File: config.mk
export PLATFORM = ihp-sg13g2
export DESIGN_NAME = mem_port_arbiter
export DESIGN_NICKNAME = d
export VERILOG_FILES = /design/src/rtl/mem_port_arbiter.sv
export SDC_FILE = /design/constraint.sdc
export NUM_CORES = 1
export LEC_CHECK = 0
export BUFFER_PORTS_ARGS = -buffer_cell sg13g2_buf_4
export CORE_AREA = 25 25 114 160
export DETAILED_ROUTE_END_ITERATION = 16
export DIE_AREA = 0 0 139 185
export PLACE_DENSITY = 0.92
export SLEW_MARGIN = 0
export SYNTH_ARGS = -nofsm -noshare
export SYNTH_HDL_FRONTEND = slang
export SYNTH_SLANG_ARGS = --single-unit
File: constraint.sdc
create_clock -name clk -period 2.3 [get_ports clk]
set_input_delay 0.46 -clock clk [delete_from_list [all_inputs] [get_ports clk]]
set_output_delay 0.46 -clock clk [all_outputs]
set_load 0.02 [all_outputs]
File: src/rtl/mem_port_arbiter.sv
// Shares one external memory port between I-cache refills and D-cache refills/writebacks.
// D-cache has priority; a starve counter forces an I-cache win after STARVE_LIMIT consecutive losses.
module mem_port_arbiter #(
  parameter int ADDR_WIDTH   = 32,
  parameter int DATA_WIDTH   = 32,
  parameter int BURST_LEN    = 4,
  parameter int STARVE_LIMIT = 8
) (
  input  logic                  clk,
  input  logic                  rst,
  input  logic                  ic_req,
  input  logic [ADDR_WIDTH-1:0] ic_addr,
  output logic                  ic_gnt,
  output logic                  ic_rvalid,
  output logic [DATA_WIDTH-1:0] ic_rdata,
  output logic                  ic_done,
  input  logic                  dc_req,
  input  logic                  dc_we,
  input  logic [ADDR_WIDTH-1:0] dc_addr,
  input  logic [DATA_WIDTH-1:0] dc_wdata,
  output logic                  dc_gnt,
  output logic                  dc_rvalid,
  output logic [DATA_WIDTH-1:0] dc_rdata,
  output logic                  dc_done,
  output logic                  dc_wready,
  output logic                  mem_req,
  output logic                  mem_we,
  output logic [ADDR_WIDTH-1:0] mem_addr,
  input  logic                  mem_ack,
  input  logic                  mem_rvalid,
  input  logic [DATA_WIDTH-1:0] mem_rdata,
  output logic                  mem_wvalid,
  output logic [DATA_WIDTH-1:0] mem_wdata,
  input  logic                  mem_wready
);

  localparam int CNT_W = $clog2(BURST_LEN);
  localparam int STV_W = $clog2(STARVE_LIMIT + 1);
  localparam int OFF_W = $clog2(BURST_LEN * DATA_WIDTH / 8);
  localparam logic [ADDR_WIDTH-1:0] LINE_MASK =
    ~((ADDR_WIDTH'(1) << OFF_W) - ADDR_WIDTH'(1));
  localparam logic [CNT_W-1:0] LAST_BEAT = CNT_W'(BURST_LEN - 1);
  localparam logic [STV_W-1:0] STV_MAX   = STV_W'(STARVE_LIMIT);
  localparam logic OWN_IC = 1'b0;
  localparam logic OWN_DC = 1'b1;

  typedef enum logic [1:0] {
    S_IDLE = 2'd0,
    S_CMD  = 2'd1,
    S_DATA = 2'd2,
    S_DONE = 2'd3
  } state_t;

  state_t                state_q, state_d;
  logic                  owner_q, owner_d;
  logic                  we_q, we_d;
  logic [ADDR_WIDTH-1:0] addr_q, addr_d;
  logic [CNT_W-1:0]      cnt_q, cnt_d;
  logic [STV_W-1:0]      starve_q, starve_d;

  logic ic_win_s, dc_win_s, beat_ok_s, rd_fwd_s, wr_act_s, starved_s;

  function automatic logic [ADDR_WIDTH-1:0] line_align(input logic [ADDR_WIDTH-1:0] a);
    line_align = a & LINE_MASK;
  endfunction

  assign starved_s = (starve_q == STV_MAX);
  assign ic_win_s  = (state_q == S_IDLE) && ic_req && (!dc_req || starved_s);
  assign dc_win_s  = (state_q == S_IDLE) && dc_req && !(ic_req && starved_s);
  assign rd_fwd_s  = (state_q == S_DATA) && !we_q;
  assign wr_act_s  = (state_q == S_DATA) && we_q;
  // A beat counts only on the handshake that matches the burst direction.
  assign beat_ok_s = we_q ? (wr_act_s && mem_wready) : (rd_fwd_s && mem_rvalid);

  // Next-state, ownership latch, beat and starvation counters.
  always_comb begin
    state_d  = state_q;
    owner_d  = owner_q;
    we_d     = we_q;
    addr_d   = addr_q;
    cnt_d    = cnt_q;
    starve_d = starve_q;
    case (state_q)
      S_IDLE: begin
        if (ic_win_s) begin
          owner_d  = OWN_IC;
          we_d     = 1'b0;
          addr_d   = line_align(ic_addr);
          starve_d = '0;
          state_d  = S_CMD;
        end else if (dc_win_s) begin
          owner_d  = OWN_DC;
          we_d     = dc_we;
          addr_d   = line_align(dc_addr);
          starve_d = (ic_req && !starved_s) ? starve_q + STV_W'(1) : starve_q;
          state_d  = S_CMD;
        end else begin
          state_d  = S_IDLE;
        end
      end
      S_CMD: begin
        if (mem_ack) begin
          cnt_d   = '0;
          state_d = S_DATA;
        end else begin
          state_d = S_CMD;
        end
      end
      S_DATA: begin
        if (beat_ok_s) begin
          if (cnt_q == LAST_BEAT) begin
            cnt_d   = '0;
            state_d = S_DONE;
          end else begin
            cnt_d   = cnt_q + CNT_W'(1);
          end
        end else begin
          cnt_d = cnt_q;
        end
      end
      S_DONE:  state_d = S_IDLE;
      default: state_d = S_IDLE;
    endcase
  end

  // State and datapath registers.
  always_ff @(posedge clk) begin
    if (rst) begin
      state_q  <= S_IDLE;
      owner_q  <= OWN_IC;
      we_q     <= 1'b0;
      addr_q   <= '0;
      cnt_q    <= '0;
      starve_q <= '0;
    end else begin
      state_q  <= state_d;
      owner_q  <= owner_d;
      we_q     <= we_d;
      addr_q   <= addr_d;
      cnt_q    <= cnt_d;
      starve_q <= starve_d;
    end
  end

  assign ic_gnt     = ic_win_s;
  assign dc_gnt     = dc_win_s;
  assign ic_rvalid  = rd_fwd_s && (owner_q == OWN_IC) && mem_rvalid;
  assign dc_rvalid  = rd_fwd_s && (owner_q == OWN_DC) && mem_rvalid;
  assign ic_rdata   = (rd_fwd_s && (owner_q == OWN_IC)) ? mem_rdata : '0;
  assign dc_rdata   = (rd_fwd_s && (owner_q == OWN_DC)) ? mem_rdata : '0;
  assign ic_done    = (state_q == S_DONE) && (owner_q == OWN_IC);
  assign dc_done    = (state_q == S_DONE) && (owner_q == OWN_DC);
  assign mem_req    = (state_q == S_CMD);
  assign mem_we     = (state_q == S_CMD) && we_q;
  assign mem_addr   = (state_q == S_CMD) ? addr_q : '0;
  assign mem_wvalid = wr_act_s;
  assign mem_wdata  = wr_act_s ? dc_wdata : '0;
  assign dc_wready  = wr_act_s && mem_wready;

endmodule

==> results of run 1 <==
-- cells in the final DEF, fill, tap and decap left out, drive strengths merged, types with 8 or more instances in the layout --
master / instances
buf: 306
and2: 130
inv: 66
dfrbpq: 38
tiehi: 38
o21ai: 32
a221oi: 28
a21oi: 9
nand2: 9
nor2: 8
-- path summary, 6_finish.rpt --
check	end	cells past startpoint
setup / recovery	dc_rdata[16]	7
hold / removal	addr_q[16]	2
setup reg to reg	addr_q[19]	6
hold reg to reg	addr_q[16]	2
-- sequential cells by signal, summed over array words and instances (netlist names) --
signal,cells
addr_q,28
cnt_q,2
owner_q,1
starve_q,4
state_q,2
we_q,1
-- logic make-up (layout without fill, tap and decap cells) --
group | Yosys count | in the layout | share of synthesized area (%)
buf+inv | 95 | 372 | 15.8
compound gates | 71 | 71 | 15.8
flops | 38 | 38 | 36.3
simple gates | 175 | 175 | 31.5
other cells | 2 | 42 | 0.283
mux | 1 | 1 | 0.354
-- Yosys cell counts, types with 2 or more instances --
library cell	n	share of area, %
a221oi_1	28	7.9
buf_1	10	1.4
nor2_1	6	0.85
dfrbpq_1	38	36
nand2_1	7	0.99
nor3_1	2	0.35
a21oi_1	8	1.4
nor2b_1	5	0.89
nor3_2	2	0.64
nand3_1	6	1.1
and2_1	130	23
nand2b_1	4	0.71
buf_2	6	1.1
buf_4	3	0.85
inv_1	62	6.6
o21ai_1	32	5.7
nor4_1	2	0.43
buf_8	12	5.5
nand2_2	2	0.43
nand4_1	4	0.85
nor2_2	2	0.43
-- area by class of cell --
class | count | share of cell area, %
clock inverters | 2 | 0.119
flip-flops and latches | 38 | 20.3
multi-input cells | 247 | 26.6
tie cells | 42 | 3.33
clock buffers | 9 | 1.43
repair buffers | 297 | 44.3
inverters | 64 | 3.89
-- per-layer routing --
layer   track usage, %  part of all wire, %  wire length, um  vias up
Metal5               0                    0                0        -
Metal4           0.376                  1.9              383        0
Metal3            18.8                   52            10600       69
Metal2            24.2                   46             9470     1546
Metal1               -                    -                -     1847
-- report_power, final --
group / internal, W / switching [W]
registers: 0.000983 / 0.0000289
clock network: 0.000146 / 0.000145
logic: 0.000232 / 0.000220
total: 0.00136 / 0.000394
-- critical path: stages (launching register included) --
cell      delay [ns]
dfrbpq_1        0.26
inv_4           0.07
nand2_2         0.09
nor3_2          0.21
buf_1           0.18
buf_1           0.18
and2_1          0.13
buf_4           0.10
-- metrics by stage --
step / area (um2) / power (W)
final: 9150 / 0.00175
after global routing: 9150 / 0.00183
after CTS: 9150 / 0.00176
after detailed placement: 9010 / 0.00147
after global placement: 9010 / 0.00145
after floorplan: 5410 / 0.00124
==> impl_metrics.tcl, run 1 <==
set metrics [dict create \
    antenna_found_initial 0 \
    max_slew_margin_pct 88.0 \
    number_of_global_route_vias_before_repair 3597 \
    critPathCaptureType "output pin" \
    cts_made_buffers 9 \
    power_density_nw_per_um2 192 \
    total_standard_cell_area_after_synthesis_um2 5120 \
    finalSetupViolCount 0 \
    grt_pass1_wl_um 29100 \
    power.static_leakage_nw 254 \
    layout.core_utilization_pct 78.3 \
    synth.distinct_cells 32 \
    clock-sinks 38 \
    post_cts_resized 0 \
    first_pass_iters 4 \
    holdWs_ns 0.346 \
    cts-root-to-sink-buffers 2 \
    cts.hold.buffers_added 0 \
    synth.ff_latch_count 38 \
    avgSynthCellArea_um2 13.4 \
    startpoint "state_q[0]" \
    vdd.ir_drop.worst_uv 3180 \
    worst-endpoint-required_ns 1.84 \
    synth-seq-area-share_pct 36.3 \
    cts_tree "done" \
    num_vias 3462 \
    cell_count_after_placement 688 \
    placement.io_buffers 261 \
    rsz0062_at_grt "no" \
    pins_over_their_fanout_limit 0 \
    clk_root_buffer_cell "buf_4" \
    layout_min_cycle_time_ns 1.90 \
    crit_path_start_kind "flop" \
    timing_max_transition_violations_final 0 \
    ys_dominant_reg_cell "dfrbpq_1" \
    nFillCells 521 \
    share_of_final_layout_standard_cells_stronger_than_drive_strength_1_pct 40.1 \
    path_clk_slew_ns 0.04 \
    cts.htree.levels 3 \
    critPathArrivalTime_ns 1.44 \
    gr-total-overflow 0 \
    tightest_slew_ns 0.302 \
    maximum_number_of_pins_on_one_net_before_global_route_repair 9 \
    final_min_period_over_clock_period_pct 82.7 \
    die_w_um 139 \
    drtAntennaViolNets 0 \
    min_path_type "flop to flop" \
    maxClockFrequency_mhz 526 \
    vias_per_cell 4.95 \
    status "finished clean" \
    holdCritStartpoint "addr_q[16]" \
    core_area_um2 11700 \
    pre_cts_slack_ns 0.640 \
    maxCapViolCount 0 \
    design.die.area_um2 25700 \
    drc_violations_left 0 \
    final_critical_path_setup_slack_ns 0.397 \
    timing.rr.start "state_q[0]" \
    gp_routability_congestion 0.659 \
    rrSetupSlack_ns 0.96 \
    clk-insertion-delay-late_ns 0.22 \
    fin_tns_setup_ns 0 \
    num_io_pins 274 \
    place.detailed.hpwl_um 18500 \
    post-cts-setup-buffers 0 \
    ys.warnings.count 1 \
    diodes 0 \
    criticalPathCategory "flop to output pin" \
    syn_inst 382 \
    n_tap_cell 0 \
    wire_per_inst_um 29.3 \
    multi_input_area_um2 2440 \
    std_cell_rows 35 \
    stdcell_count 699 \
    initial_utilization_pct 43.8 \
    fin_worst_skew_ns 0.00426 \
    drt_iter0_drc 184 \
    regArea_um2 1860 \
    tot_gr_track_use_pct 10.7 \
    worst_path_max_fanout 8 \
    finalHoldViolCount 0 \
    layout_overhead_on_the_synthesized_area_pct 78.6 \
    totalWireLength_um 20500 \
    dieHeight_um 185 \
    design.final.nets 835 \
]
No activity file was read; power rests on OpenSTA's default activity.
==> run 2: changes to the inputs <==
--- a/config.mk
+++ b/config.mk
@@ -5,11 +5,12 @@
 export SDC_FILE = /design/constraint.sdc
 export NUM_CORES = 1
 export LEC_CHECK = 0
+export ABC_AREA = 1
 export BUFFER_PORTS_ARGS = -buffer_cell sg13g2_buf_4
-export CORE_AREA = 25 25 114 160
+export CORE_AREA = 25 25 121 172
 export DETAILED_ROUTE_END_ITERATION = 16
-export DIE_AREA = 0 0 139 185
-export PLACE_DENSITY = 0.92
+export DIE_AREA = 0 0 146 197
+export PLACE_DENSITY = 0.86
 export SLEW_MARGIN = 0
 export SYNTH_ARGS = -nofsm -noshare
 export SYNTH_HDL_FRONTEND = slang
==> constraint.sdc (replaced) <==
create_clock -name clk -period 1.94 [get_ports clk]
set_input_delay 0.388 -clock clk [delete_from_list [all_inputs] [get_ports clk]]
set_output_delay 0.388 -clock clk [all_outputs]
set_load 0.02 [all_outputs]
==> impl_metrics.tcl, run 2 <==
set metrics [dict create \
    status "finished clean" \
    post-cts-setup-buffers 0 \
    first_pass_iters 4 \
    clk_root_buffer_cell "buf_8" \
    dieHeight_um 197 \
    ys.warnings.count 1 \
    gp_routability_congestion 0.709 \
    worst-endpoint-required_ns 1.55 \
    final_common_cell "buf_4" \
    total_standard_cell_area_after_synthesis_um2 5790 \
    timing_max_transition_violations_final 0 \
    clock-sinks 38 \
    power_density_nw_per_um2 266 \
    critPathCaptureType "output pin" \
    cts.hold.buffers_added 0 \
    core_area_um2 13700 \
    totalWireLength_um 23200 \
    num_vias 3978 \
    vdd.ir_drop.worst_uv 3580 \
    final_min_period_over_clock_period_pct 89.6 \
    holdWs_ns 0.311 \
    cts-root-to-sink-buffers 2 \
    power_frac_clock_pct 20.7 \
    design.final.nets 961 \
    comb_power_share_pct 33.0 \
    initial_utilization_pct 42.2 \
    multi_input_area_um2 3070 \
    avgSynthCellArea_um2 11.4 \
    path_clk_slew_ns 0.03 \
    cts.htree.levels 3 \
    yosys-top-cells-area "dfrbpq_1 32%, nor2_1 13%, nor2b_1 9.9%" \
    biggestRegsByFlops "addr_q (28), starve_q (4)" \
    metal3RoutedLength_um 11700 \
    maxCapViolCount 0 \
    criticalPathCategory "flop to output pin" \
    drtAntennaViolNets 0 \
    design_power_total_w 0.00266 \
    critPathArrivalTime_ns 1.35 \
    layout_min_cycle_time_ns 1.74 \
    cell_count_after_placement 814 \
    seqPwrFrac_pct 46.3 \
    maxClockFrequency_mhz 575 \
    syn_inst 506 \
    fin_tns_setup_ns 0 \
    power.static_leakage_nw 329 \
    grt_pass1_wl_um 33400 \
    nFillCells 670 \
    crit_path_start_kind "flop" \
    tightest_slew_ns 0.327 \
    internal-power_w 0.00197 \
    synth_top_area_share_pct 32.2 \
    design.die.area_um2 28800 \
    worst_path_max_fanout 8 \
    die_w_um 146 \
    min_path_type "flop to flop" \
    std_cell_rows 38 \
    power.switching_fraction_pct 25.8 \
    synth_common_cells "107 x nor2_1, 71 x inv_1, 63 x nor2b_1, 48 x nand2_1, 38 x dfrbpq_1" \
    diodes 0 \
    drt_iter0_drc 219 \
    synth_most_common_cell "nor2_1" \
    tot_gr_track_use_pct 10.9 \
    finalSetupViolCount 0 \
    vias_per_cell 4.82 \
    max_ffs_per_register 28 \
    drc_violations_left 0 \
    rsz0062_at_grt "no" \
    rrSetupSlack_ns 0.57 \
    maximum_number_of_pins_on_one_net_before_global_route_repair 9 \
    max_slew_margin_pct 87.0 \
    layout.core_utilization_pct 72.9 \
    ys_dominant_reg_cell "dfrbpq_1" \
    antenna_found_initial 0 \
    synth_top_cell_by_area "dfrbpq_1" \
    largest-register "addr_q" \
    gr-total-overflow 0 \
    regArea_um2 1860 \
    stdcell_count 825 \
    synth.ff_latch_count 38 \
    routed-wl-metal4_um 367 \
    finalHoldViolCount 0 \
    synth-seq-area-share_pct 32.2 \
    power.net_switching_w 0.000687 \
    cts_made_buffers 9 \
    synth.distinct_cells 23 \
    n_tap_cell 0 \
    number_of_global_route_vias_before_repair 4047 \
    cts_tree "done" \
    wire_per_inst_um 28.1 \
    placement.io_buffers 261 \
    place.detailed.hpwl_um 21300 \
    clk-insertion-delay-late_ns 0.17 \
    num_io_pins 274 \
    fin_worst_skew_ns 0.00332 \
    metal2_length_um 11100 \
    post_cts_resized 0 \
    share_of_final_layout_standard_cells_stronger_than_drive_strength_1_pct 39.8 \
    pins_over_their_fanout_limit 0 \
    most-common-layout-cells "262 x buf_4, 107 x nor2_1, 73 x inv_1" \
    layout_overhead_on_the_synthesized_area_pct 72.8 \
]
[run 2: changes by cell type in the layout (fill, tap and decap cells not counted), sizes merged, moves of 27 or more]
cell | before | now
a21oi | 9 | 36
a221oi | 28 | 0
and2 | 130 | 1
nand2 | 9 | 75
nand3 | 6 | 35
nor2 | 8 | 109
nor2b | 6 | 88
o21ai | 32 | 1
[run 2: power groups by stage]
| stage | Combinational [W] | Clock [W] | Sequential, W |
|---|---|---|---|
| CTS | 0.000877 | 0.000559 | 0.00123 |
| finish | 0.000877 | 0.000551 | 0.00123 |
| global route | 0.000958 | 0.000591 | 0.00124 |
| global placement | 0.000847 | 0 | 0.00124 |
| floorplan | 0.000515 | 0 | 0.00123 |
| detailed placement | 0.000872 | 0 | 0.00124 |
[run 2: cell type report]
class | count | area share [%]
Inverter | 74 | 4.08
Sequential cell | 38 | 18.6
Clock inverter | 2 | 0.109
Tie cell | 42 | 3.05
Clock buffer | 9 | 2.12
Multi-Input combinational cell | 353 | 30.7
Timing Repair Buffer | 307 | 41.3
[run 2: worst paths after layout]
check,cells past startpoint,from,end
setup / recovery,7,state_q[1],ic_rdata[14]
hold reg to reg,2,cnt_q[1],cnt_q[1]
hold / removal,2,cnt_q[1],cnt_q[1]
setup reg to reg,10,starve_q[0],addr_q[8]
[run 2: critical path, cell delays in order, from the launching register on]
cell,delay [ns]
dfrbpq_1,0.21
inv_1,0.08
nor2_2,0.12
nand3_1,0.24
buf_4,0.16
buf_1,0.14
nor2_1,0.11
buf_4,0.13
[run 2: layer usage]
metal	vias to the layer above	track usage [%]	part of all wire, %
Metal5	-	0	0
Metal4	0	0.159	1.6
Metal1	2123	-	-
Metal3	61	18.8	50
Metal2	1794	25.5	48
[run 2: cell families after synthesis]
family | share of synthesized area, %
simple gates | 47.1
flops | 32.2
xor+xnor | 0.251
compound gates | 5.80
buf+inv | 14.5
other cells | 0.251
[run 2: metrics by stage]
step	instance area [um2]	worst slack, ns
floorplan	6080	0.651
global placement	9780	0.389
detailed placement	9780	0.341
CTS	10000	0.189
global route	10000	0.0515
finish	10000	0.201
==> run 3: changes to the inputs <==
==> constraint.sdc (replaced) <==
create_clock -name clk -period 1.94 [get_ports clk]
set_input_delay 0.291 -clock clk [delete_from_list [all_inputs] [get_ports clk]]
set_output_delay 0.291 -clock clk [all_outputs]
set_load 0.02 [all_outputs]
==> impl_metrics.tcl, run 3 (same netlist as run 2, synthesis figures left out) <==
set metrics [dict create \
    post-cts-setup-buffers 0 \
    criticalPathCategory "flop to output pin" \
    cell_count_after_placement 814 \
    biggestRegsByFlops "addr_q (28), starve_q (4)" \
    grt_pass1_wl_um 32100 \
    metal2_length_um 10400 \
    post_cts_resized 0 \
    design_power_total_w 0.00265 \
    clk_root_buffer_cell "buf_8" \
    dieHeight_um 197 \
    most-common-layout-cells "261 x buf_4, 107 x nor2_1, 73 x inv_1" \
    routed-wl-metal4_um 316 \
    n_tap_cell 0 \
    maxClockFrequency_mhz 589 \
    pre_cts_slack_ns 0.455 \
    clock-sinks 38 \
    vias_per_cell 4.77 \
    largest-register "addr_q" \
    vdd.ir_drop.worst_uv 3490 \
    cp.buffers_inverters 4 \
    critPathArrivalTime_ns 1.41 \
    path_clk_slew_ns 0.03 \
    die_w_um 146 \
    wire_per_inst_um 27.2 \
    core_area_um2 13700 \
    maximum_number_of_pins_on_one_net_before_global_route_repair 9 \
    tot_gr_track_use_pct 10.5 \
    placement.io_buffers 261 \
    crit_top_cell "buf_1" \
    num_vias 3935 \
    layout_min_cycle_time_ns 1.70 \
    num_io_pins 274 \
    worst-endpoint-required_ns 1.65 \
    drc_violations_left 0 \
    final_common_cell "buf_4" \
    timing_max_transition_violations_final 0 \
    layout.core_utilization_pct 72.9 \
    share_of_final_layout_standard_cells_stronger_than_drive_strength_1_pct 39.8 \
    final_min_period_over_clock_period_pct 87.6 \
    drt_iter0_drc 210 \
    pins_over_their_fanout_limit 0 \
    cts_tree "done" \
    worst_path_largest_cell_delay_ns 0.26 \
    rsz0062_at_grt "no" \
    nFillCells 697 \
    initial_utilization_pct 42.2 \
    antenna_found_initial 0 \
    number_of_global_route_vias_before_repair 4009 \
    metal3RoutedLength_um 11700 \
    gr-total-overflow 0 \
    diodes 0 \
    layout_overhead_on_the_synthesized_area_pct 72.7 \
    power_density_nw_per_um2 265 \
    design.final.nets 961 \
    crit_slowest_cell "nand3_1" \
    design.die.area_um2 28800 \
    power.static_leakage_nw 321 \
    finalHoldViolCount 0 \
    clk-insertion-delay-late_ns 0.17 \
    timing.critical_path.max_delay_family "buffers and inverters" \
    cts.htree.levels 3 \
    finalSetupViolCount 0 \
    crit_path_start_kind "flop" \
    worst_path_max_fanout 7 \
    drtAntennaViolNets 0 \
    std_cell_rows 38 \
    worstPathCellList "inv_1 > nor2_2 > nand3_1 > buf_1 > buf_1 > nor2_1 > buf_4" \
    tightest_slew_ns 0.307 \
    place.detailed.hpwl_um 20600 \
    min_path_type "flop to flop" \
    fin_tns_setup_ns 0 \
    cts_made_buffers 9 \
    max_slew_margin_pct 87.8 \
    first_pass_iters 4 \
    status "finished clean" \
    cts-root-to-sink-buffers 2 \
    cts.hold.buffers_added 0 \
    final_critical_path_setup_slack_ns 0.241 \
    fin_worst_skew_ns 0.00178 \
    max_ffs_per_register 28 \
    stdcell_count 825 \
    gp_routability_congestion 0.715 \
    totalWireLength_um 22400 \
    critPathCaptureType "output pin" \
    maxCapViolCount 0 \
]
==> run 3: cell count changes in the layout (fill, tap and decap cells not counted) <==
cell,delta
buf_2,+1
buf_4,-1
==> run 3: final timing paths <==
check,slack (ns),endpoint,depth (start not counted),from
max,0.24,dc_rdata[17],7,state_q[1]
min,0.31,starve_q[1],2,starve_q[1]
max reg2reg,0.60,addr_q[9],8,state_q[0]
min reg2reg,0.31,starve_q[1],2,starve_q[1]
==> run 3: tightest hold or removal path: cells and delay by family, from the launching register on <==
kind               cells  cell delay (ns)
and+or+nand+nor        1             0.04
DFF                    1             0.18
AOI/OAI and AO/OA      1             0.05
==> run 3: routing by layer <==
metal	global-route usage (%)	share of wire, %	up-vias
Metal5	0	0	-
Metal4	0.223	1.4	0
Metal3	18.8	52	53
Metal2	23.5	46	1756
Metal1	-	-	2126
==> run 3: final cells by class <==
type	instances	area (um2)	area share, %
Clock buffer	9	212	2.12
Inverter	74	408	4.08
Sequential cell	38	1860	18.6
Clock inverter	2	10.9	0.109
Multi-Input combinational cell	353	3070	30.7
Timing Repair Buffer	307	4120	41.3
Tie cell	42	305	3.05
==> run 3: power breakdown <==
part	internal, W	total, W	switching, W
sequential	0.00121	0.00123	0.0000255
clock	0.000343	0.000550	0.000207
combinational	0.000422	0.000865	0.000443
total	0.00197	0.00265	0.000675
==> run 3: stage by stage <==
stage	hold WS (ns)	area, um2
final	0.306	10000
after global routing	0.301	10000
after CTS	0.306	10000
after detailed placement	0.298	9770
after global placement	0.293	9770
after floorplan	0.280	6080
